$ cat config.mk
export PLATFORM = ihp-sg13g2
export DESIGN_NAME = div16by8_seq
export DESIGN_NICKNAME = d
export VERILOG_FILES = /design/src/rtl/div16by8_seq.sv
export SDC_FILE = /design/constraint.sdc
export NUM_CORES = 1
export LEC_CHECK = 0
export BUFFER_PORTS_ARGS = -buffer_cell sg13g2_buf_1
export CAP_MARGIN = 20
export CORE_MARGIN = 30
export CORE_UTILIZATION = 50
export CTS_CLUSTER_SIZE = 5
export DETAILED_ROUTE_END_ITERATION = 7
export HOLD_SLACK_MARGIN = 0.03
export PLACE_DENSITY = 0.77
export SYNTH_ARGS = -nofsm -noshare
export SYNTH_HDL_FRONTEND = slang
export SYNTH_SLANG_ARGS = --single-unit
export TNS_END_PERCENT = 30
$ cat constraint.sdc
create_clock -name clk -period 2.15 [get_ports clk]
set_clock_uncertainty 0.15 [all_clocks]
set_input_delay 0.215 -clock clk [delete_from_list [all_inputs] [get_ports clk]]
set_output_delay 0.215 -clock clk [all_outputs]
set_load 0.02 [all_outputs]
$ cat src/rtl/div16by8_seq.sv
// div16by8_seq -- sequential 16/8 unsigned divider (radix-2 restoring, one
// quotient bit per clock). Recovers A from P = A*B in the multiplier
// characterization flow and flags quotients wider than 8 bits.
//
// Ports:
//   clk        single clock, rising edge
//   rst        synchronous active-high reset
//   in_valid   operands valid            in_ready   block can accept operands
//   P [15:0]   dividend                  B [7:0]    divisor
//   out_valid  result valid              out_ready  sink accepts result
//   Q [15:0]   quotient                  R [7:0]    remainder
//   div_zero   B was 0 for this result
//   ovf        Q[15:8] != 0 (P is not B times any 8-bit A)
//
// Timing: accept edge captures operands, the next edge primes the datapath,
// then 16 iteration edges; out_valid rises 17 edges after accept. B == 0
// bypasses the iterations and reaches DONE on the accept edge itself.

module div16by8_seq (
  input  logic        clk,
  input  logic        rst,
  input  logic        in_valid,
  output logic        in_ready,
  input  logic [15:0] P,
  input  logic [7:0]  B,
  output logic        out_valid,
  input  logic        out_ready,
  output logic [15:0] Q,
  output logic [7:0]  R,
  output logic        div_zero,
  output logic        ovf
);

  typedef enum logic [1:0] {
    IDLE = 2'd0,
    CALC = 2'd1,
    DONE = 2'd2
  } state_t;

  state_t      state_reg;

  // Working shift register: dividend bits leave at the MSB while quotient
  // bits enter at the LSB, so after 16 iterations it holds the quotient.
  logic [15:0] work_reg;
  logic [7:0]  div_reg;
  logic [7:0]  rem_reg;
  logic [3:0]  cnt_reg;
  logic        primed_reg;

  logic        in_ready_reg;
  logic        out_valid_reg;
  logic [15:0] q_reg;
  logic [7:0]  r_reg;
  logic        div_zero_reg;
  logic        ovf_reg;

  // One restoring step. The trial value is 9 bits wide only so the compare
  // sees the bit shifted out of the remainder; after a successful subtract
  // the result is below the divisor, so 8-bit modular subtraction is exact.
  logic [8:0]  trial;
  logic        qbit;
  logic [7:0]  rem_next;
  logic [15:0] work_next;

  assign trial     = {rem_reg, work_reg[15]};
  assign qbit      = (trial >= {1'b0, div_reg});
  assign rem_next  = qbit ? (trial[7:0] - div_reg) : trial[7:0];
  assign work_next = {work_reg[14:0], qbit};

  always_ff @(posedge clk) begin
    if (rst) begin
      state_reg     <= IDLE;
      work_reg      <= '0;
      div_reg       <= '0;
      rem_reg       <= '0;
      cnt_reg       <= '0;
      primed_reg    <= 1'b0;
      in_ready_reg  <= 1'b1;
      out_valid_reg <= 1'b0;
      q_reg         <= '0;
      r_reg         <= '0;
      div_zero_reg  <= 1'b0;
      ovf_reg       <= 1'b0;
    end else begin
      case (state_reg)
        IDLE: begin
          if (in_valid) begin
            in_ready_reg <= 1'b0;
            work_reg     <= P;
            div_reg      <= B;
            rem_reg      <= '0;
            cnt_reg      <= '0;
            primed_reg   <= 1'b0;
            if (B == 8'd0) begin
              // Divide by zero: saturated quotient, dividend low byte as
              // remainder, both flags set.
              state_reg     <= DONE;
              out_valid_reg <= 1'b1;
              q_reg         <= 16'hFFFF;
              r_reg         <= P[7:0];
              div_zero_reg  <= 1'b1;
              ovf_reg       <= 1'b1;
            end else begin
              state_reg <= CALC;
            end
          end
        end

        CALC: begin
          if (!primed_reg) begin
            // Load cycle between accept and the first iteration.
            primed_reg <= 1'b1;
          end else begin
            work_reg <= work_next;
            rem_reg  <= rem_next;
            cnt_reg  <= cnt_reg + 4'd1;
            if (cnt_reg == 4'd15) begin
              state_reg     <= DONE;
              out_valid_reg <= 1'b1;
              q_reg         <= work_next;
              r_reg         <= rem_next;
              div_zero_reg  <= 1'b0;
              ovf_reg       <= |work_next[15:8];
            end
          end
        end

        DONE: begin
          if (out_ready) begin
            state_reg     <= IDLE;
            out_valid_reg <= 1'b0;
            in_ready_reg  <= 1'b1;
          end
        end

        default: begin
          state_reg     <= IDLE;
          out_valid_reg <= 1'b0;
          in_ready_reg  <= 1'b1;
        end
      endcase
    end
  end

  assign in_ready  = in_ready_reg;
  assign out_valid = out_valid_reg;
  assign Q         = q_reg;
  assign R         = r_reg;
  assign div_zero  = div_zero_reg;
  assign ovf       = ovf_reg;

endmodule
Word level (Yosys, flattened, before mapping):

Index checks and enable logic that the tools add are counted.

* input port bits: 28
* flip-flop bits (word level): 67
* output and inout port bits: 28
* word-level logic and storage cells: 77

* reductions and logical operators: 11
* add/subtract/negate cells: 2
* equality and inequality tests: 8
* order comparisons: 1
* bitwise operators: 1
* multiplexer cells: 42

Operators by type and width (number)
* 16-bit two-way mux: 6
* 16-bit case mux with 2 select lines: 2
* 8-bit two-way mux: 7
* 8-bit case mux with 2 select lines: 2
* 1-bit two-way mux: 11
* 2-bit two-way mux: 5
* 2-bit inequality test, second input constant: 5
* 5-bit AND reduction: 2
* 9-bit by 8-bit greater-or-equal comparator with 1-bit output: 1
* 8-bit zero test: 1
* 4-bit two-way mux: 2
* 4-bit case mux with 2 select lines: 1
* 8-bit OR reduction: 1
* 8-bit subtractor: 1
* 1-bit case mux with 2 select lines: 3
* 1-bit case mux with 3 select lines: 2
* 2-bit case mux with 3 select lines: 1
* 3-bit AND reduction: 2
* 4-bit by 1-bit adder with 4-bit output, second input constant: 1
* 4-bit == test, second input constant: 1
* 2-bit AND reduction: 2
* 4-bit AND reduction: 1
* 2-bit by 1-bit == test with 1-bit output, second input constant: 1
* 2-bit == test, second input constant: 1
* other kinds (3): 3

Depth between registers and ports, before layout:

Gate-level depths: netlist of the first run.

* depth in word-level cells: 5
* mapped depth: 11
* depth with buffers taken out: 8

Worst setup path after synthesis of the first run:

OpenSTA, ideal clock, no wires.

* path kind: flip-flop to flip-flop
* from: reg div_reg[2]
* to: reg work_reg[0]
* required time: 1.883 ns
* period minus slack after synthesis: 1.593 ns
* stages on the path, launching flop included: 11
* setup time: 0.117 ns
* buffers on the path: 2
* arrival time: 1.326 ns
* path slack: 0.557 ns
* cell sequence: dfrbpq_1 nand2b_2 a221oi_1 a21oi_1 nor4_2 or2_1 buf_8 buf_16 a221oi_1 o21ai_1 and2_1

* cells in the longest elaborated chain, start to end: 3

Ends and longest elaborated chain
* start, declared: line 45 `logic [7:0] div_reg;`
* start signal, assigned: line 74 `div_reg <= '0;`
* start signal, assigned: line 90 `div_reg <= B;`
* 9-bit by 8-bit greater-or-equal comparator with 1-bit output: line 66 `assign qbit = (trial >= {1'b0, div_reg});`
* 16-bit two-way mux: line 110 `if (!primed_reg) begin`
* 16-bit case mux with 2 select lines: line 85 `case (state_reg)`
* end signal, assigned: line 114 `work_reg <= work_next;`
* end, declared: line 44 `logic [15:0] work_reg;`

Every way passes these cells. The select of a mux whose other input is x is not followed.
A chain may end at the register's enable or synchronous reset.

Worst setup path in the final report of the first run:

* from: reg div_reg[2]
* to: reg r_reg[2] (netlist: R[2])

* cells in the longest elaborated chain, start to end: 5
* elaborated cells on any way between the ends: 6
* classes of those cells: add/sub: 1; order compare: 1; mux: 4

Ends and longest elaborated chain
* 8-bit subtractor or 9-bit by 8-bit greater-or-equal comparator with 1-bit output (tied branches): line 67, 66
* 8-bit two-way mux (*): line 67 `assign rem_next = qbit ? (trial[7:0] - div_reg) : trial[7:0];`
* 8-bit two-way mux (*): line 117 `if (cnt_reg == 4'd15) begin`
* 8-bit two-way mux (*): line 110
* 8-bit case mux with 2 select lines (*): line 85
* end signal, assigned: line 100 `r_reg <= P[7:0];`
* end signal, assigned: line 121 `r_reg <= rem_next;`
* end, declared: line 53 `logic [7:0] r_reg;`

Mark *: on every way between the ends. The rest lies on a longest branch, timed or not. The select of a mux whose other input is x is not followed.

==> results of run 1 <==
==> layout by cell type, fill, tap and decap left out, types with 16 or more instances in the layout <==
cell type	instances
sg13g2_dlygate4sd3_1	25
sg13g2_dfrbpq_1	67
sg13g2_a21oi_1	72
sg13g2_nor3_1	26
sg13g2_o21ai_1	35
sg13g2_inv_1	28
sg13g2_nor2_1	45
sg13g2_buf_8	16
sg13g2_buf_1	94
sg13g2_nand2_1	72
sg13g2_tiehi	67
==> worst min-delay path, cell delays in order <==
cell and delay [ns]:
sg13g2_buf_1 0.06, sg13g2_and2_1 0.08, sg13g2_a21oi_1 0.05, sg13g2_nor2_1 0.04, sg13g2_a21oi_1 0.04, sg13g2_nor2_1 0.03
==> cells by family after synthesis <==
logic type             count (synthesis)  share of synthesized area
AND/OR/NAND/NOR                      223                     0.2727
other                                  1                   0.001033
AO/OA/AOI/OAI                        126                     0.1724
XOR/XNOR                              10                    0.02066
multiplexers                           1                   0.002840
flip-flops                            67                     0.4671
buffers and inverters                 54                    0.06326
==> metal layers <==
layer | global-route usage | part of all wire
Metal5 | 0 | 0.0011
Metal3 | 0.09586 | 0.41
Metal2 | 0.1756 | 0.54
Metal4 | 0.0009890 | 0.044
==> where the power goes <==
group / total, mW / switching, mW / internal [mW]
registers: 1.76 / 0.0249 / 1.73
clock network: 0.950 / 0.372 / 0.578
logic: 0.303 / 0.179 / 0.124
==> cells in the mapped netlist (2+ instances only) <==
master	count
sg13g2_a21o_1	5
sg13g2_a21oi_1	72
sg13g2_a221oi_1	6
sg13g2_a22oi_1	7
sg13g2_and2_1	10
sg13g2_buf_1	26
sg13g2_buf_2	10
sg13g2_dfrbpq_1	67
sg13g2_inv_1	15
sg13g2_nand2_1	72
sg13g2_nand2b_1	14
sg13g2_nand2b_2	2
sg13g2_nand3_1	14
sg13g2_nand4_1	12
sg13g2_nor2_1	45
sg13g2_nor2b_1	10
sg13g2_nor3_1	26
sg13g2_nor4_1	3
sg13g2_o21ai_1	35
sg13g2_or2_1	2
sg13g2_or3_2	5
sg13g2_or4_1	2
sg13g2_xnor2_1	3
sg13g2_xor2_1	7
==> worst max path at each step <==
| stage | startpoint | end | slack (ns) | cells after the start |
|---|---|---|---|---|
| floorplan | div_reg[2]$_SDFFE_PP0P_ | work_reg[0]$_SDFFE_PP0P_ | 0.56 | 10 |
| global placement | div_reg[2]$_SDFFE_PP0P_ | R[2]$_SDFFE_PP0P_ | 0.37 | 9 |
| detailed placement | div_reg[2]$_SDFFE_PP0P_ | R[2]$_SDFFE_PP0P_ | 0.27 | 9 |
| CTS | div_reg[2]$_SDFFE_PP0P_ | R[2]$_SDFFE_PP0P_ | 0.26 | 9 |
| global route | div_reg[2]$_SDFFE_PP0P_ | R[2]$_SDFFE_PP0P_ | 0.05 | 9 |
| finish | div_reg[2]$_SDFFE_PP0P_ | R[2]$_SDFFE_PP0P_ | 0.26 | 9 |
==> layout make-up <==
class                      count  area [µm²]  share of cell area
clock buffer                  17       391.9             0.04502
clock inverter                13       70.76            0.008128
inverter                      15       81.65            0.009379
multi-input combinational    360        3293              0.3783
sequential                    67        3282              0.3770
tie                           67       486.3             0.05586
timing repair buffer         120        1100              0.1263
==> through the flow <==
step / cells / area, µm² / power, mW / hold slack (ns)
floorplan: 548 / 7506 / 1.994 / 0.1376
global placement: 604 / 7835 / 2.032 / 0.1228
detailed placement: 604 / 7835 / 2.041 / 0.1258
CTS: 659 / 8705 / 3.020 / 0.05617
global route: 659 / 8705 / 3.114 / 0.06384
finish: 659 / 8705 / 3.009 / 0.06798
==> flow_summary.json, run 1 <==
{
  "post_synth_instance_area_mm2": 0.007027,
  "max_stage_delay_ns": 0.23,
  "cts_tree": "done",
  "final.setup.tns_ns": 0,
  "r2r-start": "div_reg[2]$_SDFFE_PP0P_",
  "total_leakage_power_nw": 365.4,
  "timing.critical_path.mode_cell": "sg13g2_a21oi_1",
  "cts_made_buffers": 17,
  "critical_path.n_buffers_inverters": 1,
  "dpl.hpwl_mm": 11.76,
  "fillerInstances": 723,
  "cts_setup_buffers": 0,
  "timing.slew.headroom": 0.8668,
  "boundaryPins": 56,
  "count_of_cells_along_the_worst_hold_path": 6,
  "power_density_mw_per_mm2": 345.6,
  "chipWidth_um": 178.6,
  "total_number_of_tap_cells": 0,
  "worst_r2r_endpoint": "R[2]$_SDFFE_PP0P_",
  "max_slew.worst_pin.slew_ns": 0.3341,
  "timing.critical_path.required_ns": 2.21,
  "fin_nets": 676,
  "yosysSeqAreaShare": 0.4671,
  "insertedDiodeCount": 0,
  "grt_overflow_total": 0,
  "root_buffer": "sg13g2_buf_4",
  "final_period_minus_worst_setup_slack_ns": 1.895,
  "initial_core_util": 0.5079,
  "syn_area_per_cell_um2": 14.58,
  "violations": "fanout limit",
  "timing.reg2reg.setup_slack_ns": 0.26,
  "synth_ff_type": "sg13g2_dfrbpq_1",
  "drtAntennaViolNets": 0,
  "cells_after_synth": 482,
  "critPathCaptureType": "flop",
  "cp.arrival_ns": 1.95,
  "drtPass1Iterations": 4,
  "clkTransAtPathRegs_ns": 0.03,
  "post_synth_main_area_contributors": "sg13g2_dfrbpq_1, sg13g2_a21oi_1, sg13g2_nand2_1",
  "route.detailed.wl_per_inst_um": 22.80,
  "cts.path.max_buffers": 2,
  "reg2reg_depth": 9,
  "drt_first_iter_violations": 213,
  "library_cell_with_the_largest_summed_area_after_synthesis": "sg13g2_dfrbpq_1",
  "synth_top_cell_area_share": 0.4671,
  "layout-area-overhead-vs-synth_pct": 23.88,
  "worst_path_dominant_cell_family": "simple AND/OR/NAND/NOR gates",
  "crit_chain": "nand2b_2 > a221oi_1 > a21oi_1 > nor4_2 > or2_1 > buf_1 > or3_2 > nand4_1 > a21oi_1",
  "largest_net_degree_at_the_start_of_global_routing": 17,
  "dr_total_vias": 3825,
  "worst_slack_ns": 0.2551,
  "drt_total_wl_mm": 15.03,
  "wl_metal3_mm": 6.163,
  "fp-row-count": 31,
  "timing.final.crit_share": 0.8814,
  "max_fanout_violation_count": 1,
  "cts.htree.levels": 4,
  "drt_drc_violations_left": 0,
  "tritoncts_num_sinks": 67,
  "synthDistinctLibCells": 36,
  "hold_path.startpoint": "P[7]",
  "die_area_mm2": 0.03188,
  "metal4_wirelength_um": 656,
  "clock.fmax_ghz": 0.5277,
  "critical_path.max_fanout": 8,
  "utilization_after_layout": 0.6292,
  "setup_violations": 0,
  "rsz0062_at_grt": "false",
  "clkLatencyLatePin_ns": 0.33,
  "peakVddDrop_mv": 5.261,
  "routabilityCongestion": 0.5055,
  "timing.final.hold_violations": 0,
  "antenna_found_initial": 0,
  "crit_type": "reg2reg",
  "wl_metal2_mm": 8.187,
  "cts_resized": 0,
  "slowest_stage": "sg13g2_nor4_2",
  "grt_first_pass_wirelength_mm": 23.97,
  "die_height_um": 178.6,
  "number_of_global_route_vias_before_repair": 3727,
  "viasPerCell": 5.804,
  "gr-usage-all-layers": 0.06587,
  "cap_violations": 0,
  "min_to": "work_reg[7]$_SDFFE_PP0P_",
  "ys_ff_latch": 67,
  "standard_cell_core_area_mm2": 0.01384,
  "cts_hold_buffers": 25,
  "place_ws_ns": 0.2651,
  "run_status": "finished with violations",
  "synth.yosys.warnings": 1,
  "worst_setup_path_start_kind": "flop",
  "timing.hold.worst.class": "in2reg",
  "place.port_buffers": 55,
  "post_route_cells_drive_above_1_share": 0.04552,
  "final-max-slew-violation-count": 0
}
Note: power is estimated with default switching activity, not from simulation.
==> run 2, diff against run 1 <==
--- a/config.mk
+++ b/config.mk
@@ -5,6 +5,7 @@
 export SDC_FILE = /design/constraint.sdc
 export NUM_CORES = 1
 export LEC_CHECK = 0
+export ABC_CLOCK_PERIOD_IN_PS = 2100
 export BUFFER_PORTS_ARGS = -buffer_cell sg13g2_buf_1
 export CAP_MARGIN = 20
 export CORE_MARGIN = 30
==> constraint.sdc (replaced) <==
create_clock -name clk -period 2.1 [get_ports clk]
set_clock_uncertainty 0.15 [all_clocks]
set_input_delay 0.21 -clock clk [delete_from_list [all_inputs] [get_ports clk]]
set_output_delay 0.21 -clock clk [all_outputs]
set_load 0.02 [all_outputs]
==> flow_summary.json, run 2 (synthesis gave the netlist of run 1 again) <==
{
  "timing.final.hold_violations": 0,
  "antenna_found_initial": 0,
  "power_density_mw_per_mm2": 352.8,
  "cp.arrival_ns": 1.94,
  "timing.critical_path.required_ns": 2.16,
  "grt_first_pass_wirelength_mm": 23.58,
  "drt_first_iter_violations": 170,
  "root_buffer": "sg13g2_buf_4",
  "drt_total_wl_mm": 14.96,
  "insertedDiodeCount": 0,
  "standard_cell_core_area_mm2": 0.01384,
  "utilization_after_layout": 0.6315,
  "critical_path.max_fanout": 5,
  "place_ws_ns": 0.2399,
  "drt_drc_violations_left": 0,
  "drtPass1Iterations": 4,
  "place.port_buffers": 55,
  "route.detailed.wl_per_inst_um": 22.67,
  "viasPerCell": 5.789,
  "dpl.hpwl_mm": 11.65,
  "fin_nets": 677,
  "timing.hold.worst.class": "in2reg",
  "clkTransAtPathRegs_ns": 0.03,
  "fp-row-count": 31,
  "max_slew.worst_pin.slew_ns": 0.3896,
  "critPathCaptureType": "flop",
  "violations": "fanout limit",
  "cts_made_buffers": 17,
  "run_status": "finished with violations",
  "die_height_um": 178.6,
  "peakVddDrop_mv": 6.358,
  "rsz0062_at_grt": "false",
  "boundaryPins": 56,
  "routabilityCongestion": 0.5029,
  "final-max-slew-violation-count": 0,
  "clock.fmax_ghz": 0.5327,
  "timing.slew.headroom": 0.8446,
  "clkLatencyLatePin_ns": 0.34,
  "cts_setup_buffers": 0,
  "number_of_global_route_vias_before_repair": 3718,
  "cts.path.max_buffers": 2,
  "final_cell_mix": "sg13g2_buf_1, sg13g2_a21oi_1, sg13g2_nand2_1",
  "cap_violations": 0,
  "drtAntennaViolNets": 0,
  "setup_violations": 0,
  "grt_overflow_total": 0,
  "worst_setup_path_start_kind": "flop",
  "total_leakage_power_nw": 359.4,
  "initial_core_util": 0.5079,
  "tritoncts_num_sinks": 67,
  "die_area_mm2": 0.03188,
  "max_fanout_violation_count": 1,
  "total_number_of_tap_cells": 0,
  "chipWidth_um": 178.6,
  "gr-usage-all-layers": 0.06481,
  "post_route_cells_drive_above_1_share": 0.05000,
  "dr_total_vias": 3821,
  "mostFrequentLayoutCell": "sg13g2_buf_1",
  "layout-area-overhead-vs-synth_pct": 24.35,
  "cts.htree.levels": 4,
  "final_period_minus_worst_setup_slack_ns": 1.877,
  "timing.final.crit_share": 0.8939,
  "largest_net_degree_at_the_start_of_global_routing": 17,
  "worst_slack_ns": 0.2227,
  "final.setup.tns_ns": 0,
  "crit_type": "reg2reg",
  "cts_tree": "done"
}
[run 2: cell type report]
| cell class | count | area, µm² |
|---|---|---|
| flip-flops and latches | 67 | 3282 |
| clock buffers | 17 | 391.9 |
| clock inverters | 13 | 70.76 |
| repair buffers | 121 | 1132 |
| tie cells | 67 | 486.3 |
| inverters | 15 | 81.65 |
| multi-input cells | 360 | 3293 |
| fillers | 742 | 5098 |
[run 2: what timing repair did]
item / 4_1_cts / 5_1_grt
hold buffers: 25 / 0
gates resized for setup: 0 / 0
hold endpoints to repair: 29 / 0
[run 2: report_power, final]
part | switching, mW | internal [mW]
clock network | 0.383 | 0.592
registers | 0.0256 | 1.77
logic | 0.182 | 0.127
total | 0.591 | 2.49
[run 2: per-layer routing]
metal   share of wire  up-vias  routed length [µm]  global-route usage
Metal5              0        -                   0                   0
Metal4          0.042        0                 622                   0
Metal3           0.41      135                6075             0.09487
Metal2           0.55     1711                8261              0.1731
Metal1              -     1975                   -                   -
[run 2: stage by stage]
step           instances  hold slack (ns)  power (mW)  cell area [µm²]
2_1_floorplan        548           0.1376       2.041             7506
3_3_place_gp         605           0.1231       2.082             7867
3_5_place_dp         605           0.1304       2.089             7867
4_1_cts              660          0.04290       3.092             8738
5_1_grt              660          0.05936       3.190             8738
6_report             660          0.05784       3.083             8738
[run 2: worst paths after layout]
path / from / endpoint / slack (ns) / depth (start not counted)
worst max-delay path: div_reg[2]$_SDFFE_PP0P_ / R[3]$_SDFFE_PP0P_ / 0.22 / 9
worst min-delay path: in_valid / state_reg[0]$_SDFFE_PP0P_ / 0.06 / 4
worst max register to register: div_reg[2]$_SDFFE_PP0P_ / R[3]$_SDFFE_PP0P_ / 0.22 / 9
worst min register to register: Q[5]$_SDFFE_PP0P_ / Q[5]$_SDFFE_PP0P_ / 0.14 / 2
[run 2: critical path: stages, from the launching register on]
cell and delay, ns:
sg13g2_dfrbpq_1 0.22, sg13g2_nand2b_2 0.14, sg13g2_a221oi_1 0.21, sg13g2_a21oi_1 0.13
sg13g2_nor4_2 0.22, sg13g2_or2_1 0.17, sg13g2_buf_1 0.15, sg13g2_o21ai_1 0.09
sg13g2_a22oi_1 0.16, sg13g2_a21oi_1 0.11
==> run 3, diff against run 2 <==
--- a/config.mk
+++ b/config.mk
@@ -8,6 +8,7 @@
 export ABC_CLOCK_PERIOD_IN_PS = 2100
 export BUFFER_PORTS_ARGS = -buffer_cell sg13g2_buf_1
 export CAP_MARGIN = 20
+export CORE_ASPECT_RATIO = 0.6
 export CORE_MARGIN = 30
 export CORE_UTILIZATION = 50
 export CTS_CLUSTER_SIZE = 5
==> flow_summary.json, run 3 (synthesis gave the netlist of run 1 again) <==
{
  "timing.slew.headroom": 0.8781,
  "number_of_global_route_vias_before_repair": 3891,
  "logic_pwr_share": 0.081,
  "cts_tree": "done",
  "drt_total_wl_mm": 16.00,
  "viasPerCell": 5.812,
  "drtPass1Iterations": 4,
  "cts_made_buffers": 17,
  "switching_share": 0.1846,
  "timing.critical_path.required_ns": 2.12,
  "timing.hold.worst.class": "in2reg",
  "clock.fmax_ghz": 0.5207,
  "post_route_cells_drive_above_1_share": 0.04740,
  "slowest_stage": "sg13g2_dfrbpq_1",
  "cap_violations": 0,
  "drt_drc_violations_left": 0,
  "min_to": "work_reg[4]$_SDFFE_PP0P_",
  "dpl.hpwl_mm": 12.85,
  "violations": "fanout limit",
  "final.setup.tns_ns": 0,
  "utilization_after_layout": 0.6468,
  "max_stage_delay_ns": 0.25,
  "cts.path.max_buffers": 2,
  "fin_nets": 671,
  "tritoncts_num_sinks": 67,
  "p_switching_mw": 0.6907,
  "routabilityCongestion": 0.5322,
  "final-max-slew-violation-count": 0,
  "insertedDiodeCount": 0,
  "max_fanout_violation_count": 1,
  "place.port_buffers": 55,
  "timing.reg2reg.setup_slack_ns": 0.18,
  "root_buffer": "sg13g2_buf_8",
  "timing.final.hold_violations": 0,
  "total_number_of_tap_cells": 0,
  "timing.final.crit_share": 0.9145,
  "standard_cell_core_area_mm2": 0.01385,
  "layout-area-overhead-vs-synth_pct": 27.45,
  "boundaryPins": 56,
  "gr-usage-all-layers": 0.06525,
  "run_status": "finished with violations",
  "route.detailed.wl_per_inst_um": 24.46,
  "chipWidth_um": 213.1,
  "cp.arrival_ns": 1.94,
  "antenna_found_initial": 0,
  "clkTransAtPathRegs_ns": 0.03,
  "max_slew.worst_pin.slew_ns": 0.3057,
  "crit_type": "reg2reg",
  "die_height_um": 151.8,
  "die_area_mm2": 0.03235,
  "largest_net_degree_at_the_start_of_global_routing": 17,
  "peakVddDrop_mv": 5.712,
  "count_of_cells_along_the_worst_hold_path": 5,
  "setup_violations": 0,
  "cts.htree.levels": 4,
  "hold_path.startpoint": "P[4]",
  "timing.critical_path.mode_cell": "sg13g2_a21oi_1",
  "seq_power_share": 0.482,
  "worst_setup_path_start_kind": "flop",
  "timing.critical_path.from": "rem_reg[2]$_SDFFE_PP0P_",
  "cts_setup_buffers": 0,
  "r2r-start": "rem_reg[2]$_SDFFE_PP0P_",
  "crit_chain": "inv_1 > a221oi_1 > a21oi_1 > nor4_2 > or2_1 > buf_1 > or3_2 > nand4_1 > a21oi_1",
  "clkLatencyLatePin_ns": 0.30,
  "critical_path.max_fanout": 8,
  "reg2reg_depth": 9,
  "rsz0062_at_grt": "false",
  "grt_overflow_total": 0,
  "grt_first_pass_wirelength_mm": 24.38,
  "drt_first_iter_violations": 215,
  "total_leakage_power_nw": 354.2,
  "fp-row-count": 24,
  "critPathCaptureType": "flop",
  "worst_r2r_endpoint": "R[2]$_SDFFE_PP0P_",
  "intPower_mw": 3.051,
  "power_density_mw_per_mm2": 417.8,
  "final_cell_mix": "sg13g2_buf_1, sg13g2_a21oi_1, sg13g2_nand2_1",
  "power.clock.fraction": 0.437,
  "drtAntennaViolNets": 0,
  "final_period_minus_worst_setup_slack_ns": 1.920,
  "dr_total_vias": 3801,
  "mostFrequentLayoutCell": "sg13g2_buf_1",
  "initial_core_util": 0.5075
}
==> run 3: how the worst max path moves through the flow <==
| stage | end | slack, ns | cells past startpoint |
|---|---|---|---|
| 2_1_floorplan | work_reg[0]$_SDFFE_PP0P_ | 0.51 | 10 |
| 3_3_place_gp | work_reg[0]$_SDFFE_PP0P_ | 0.27 | 9 |
| 3_5_place_dp | R[2]$_SDFFE_PP0P_ | 0.21 | 9 |
| 4_1_cts | R[2]$_SDFFE_PP0P_ | 0.21 | 9 |
| 5_1_grt | R[4]$_SDFFE_PP0P_ | 0.04 | 9 |
| 6_report | R[2]$_SDFFE_PP0P_ | 0.18 | 9 |
==> run 3: cell type report <==
class                      count  area (µm²)
sequential                    67        3282
tie                           67       486.3
fill                         724        4892
timing repair buffer         115       992.5
clock buffer                  17       749.3
multi-input combinational    360        3293
clock inverter                13       70.76
inverter                      15       81.65
==> run 3: critical path: cells and delay by family (launching register included) <==
family / cells / cell delay, ns
flops: 1 / 0.25
buf+inv: 2 / 0.28
simple gates: 4 / 0.66
compound gates: 3 / 0.45
==> run 3: power by group through the flow <==
stage	Combinational, mW	Clock, mW	Sequential [mW]
detailed placement	0.277	0	1.82
CTS	0.298	1.66	1.80
global route	0.334	1.71	1.81
floorplan	0.237	0	1.80
global placement	0.268	0	1.82
finish	0.304	1.63	1.80
==> run 3: routing by layer <==
metal	routed length (µm)	GRT usage
Metal5	56	0
Metal4	726	0.003457
Metal3	7691	0.1162
Metal2	7519	0.1440
==> run 3: what timing repair did <==
item	in CTS	in global routing
hold buffers	17	0
hold endpoints to repair	17	0
gates resized for setup	0	0
==> run 3: through the flow <==
| stage | area (µm²) | power, mW | cells | hold WS [ns] | setup WS, ns |
|---|---|---|---|---|---|
| after global placement | 7858 | 2.083 | 607 | 0.1240 | 0.2731 |
| after CTS | 8956 | 3.758 | 654 | 0.03126 | 0.2061 |
| after detailed placement | 7858 | 2.094 | 607 | 0.1286 | 0.2060 |
| after floorplan | 7506 | 2.041 | 548 | 0.1376 | 0.5067 |
| after global routing | 8956 | 3.845 | 654 | 0.04573 | 0.04374 |
| final | 8956 | 3.742 | 654 | 0.04471 | 0.1796 |
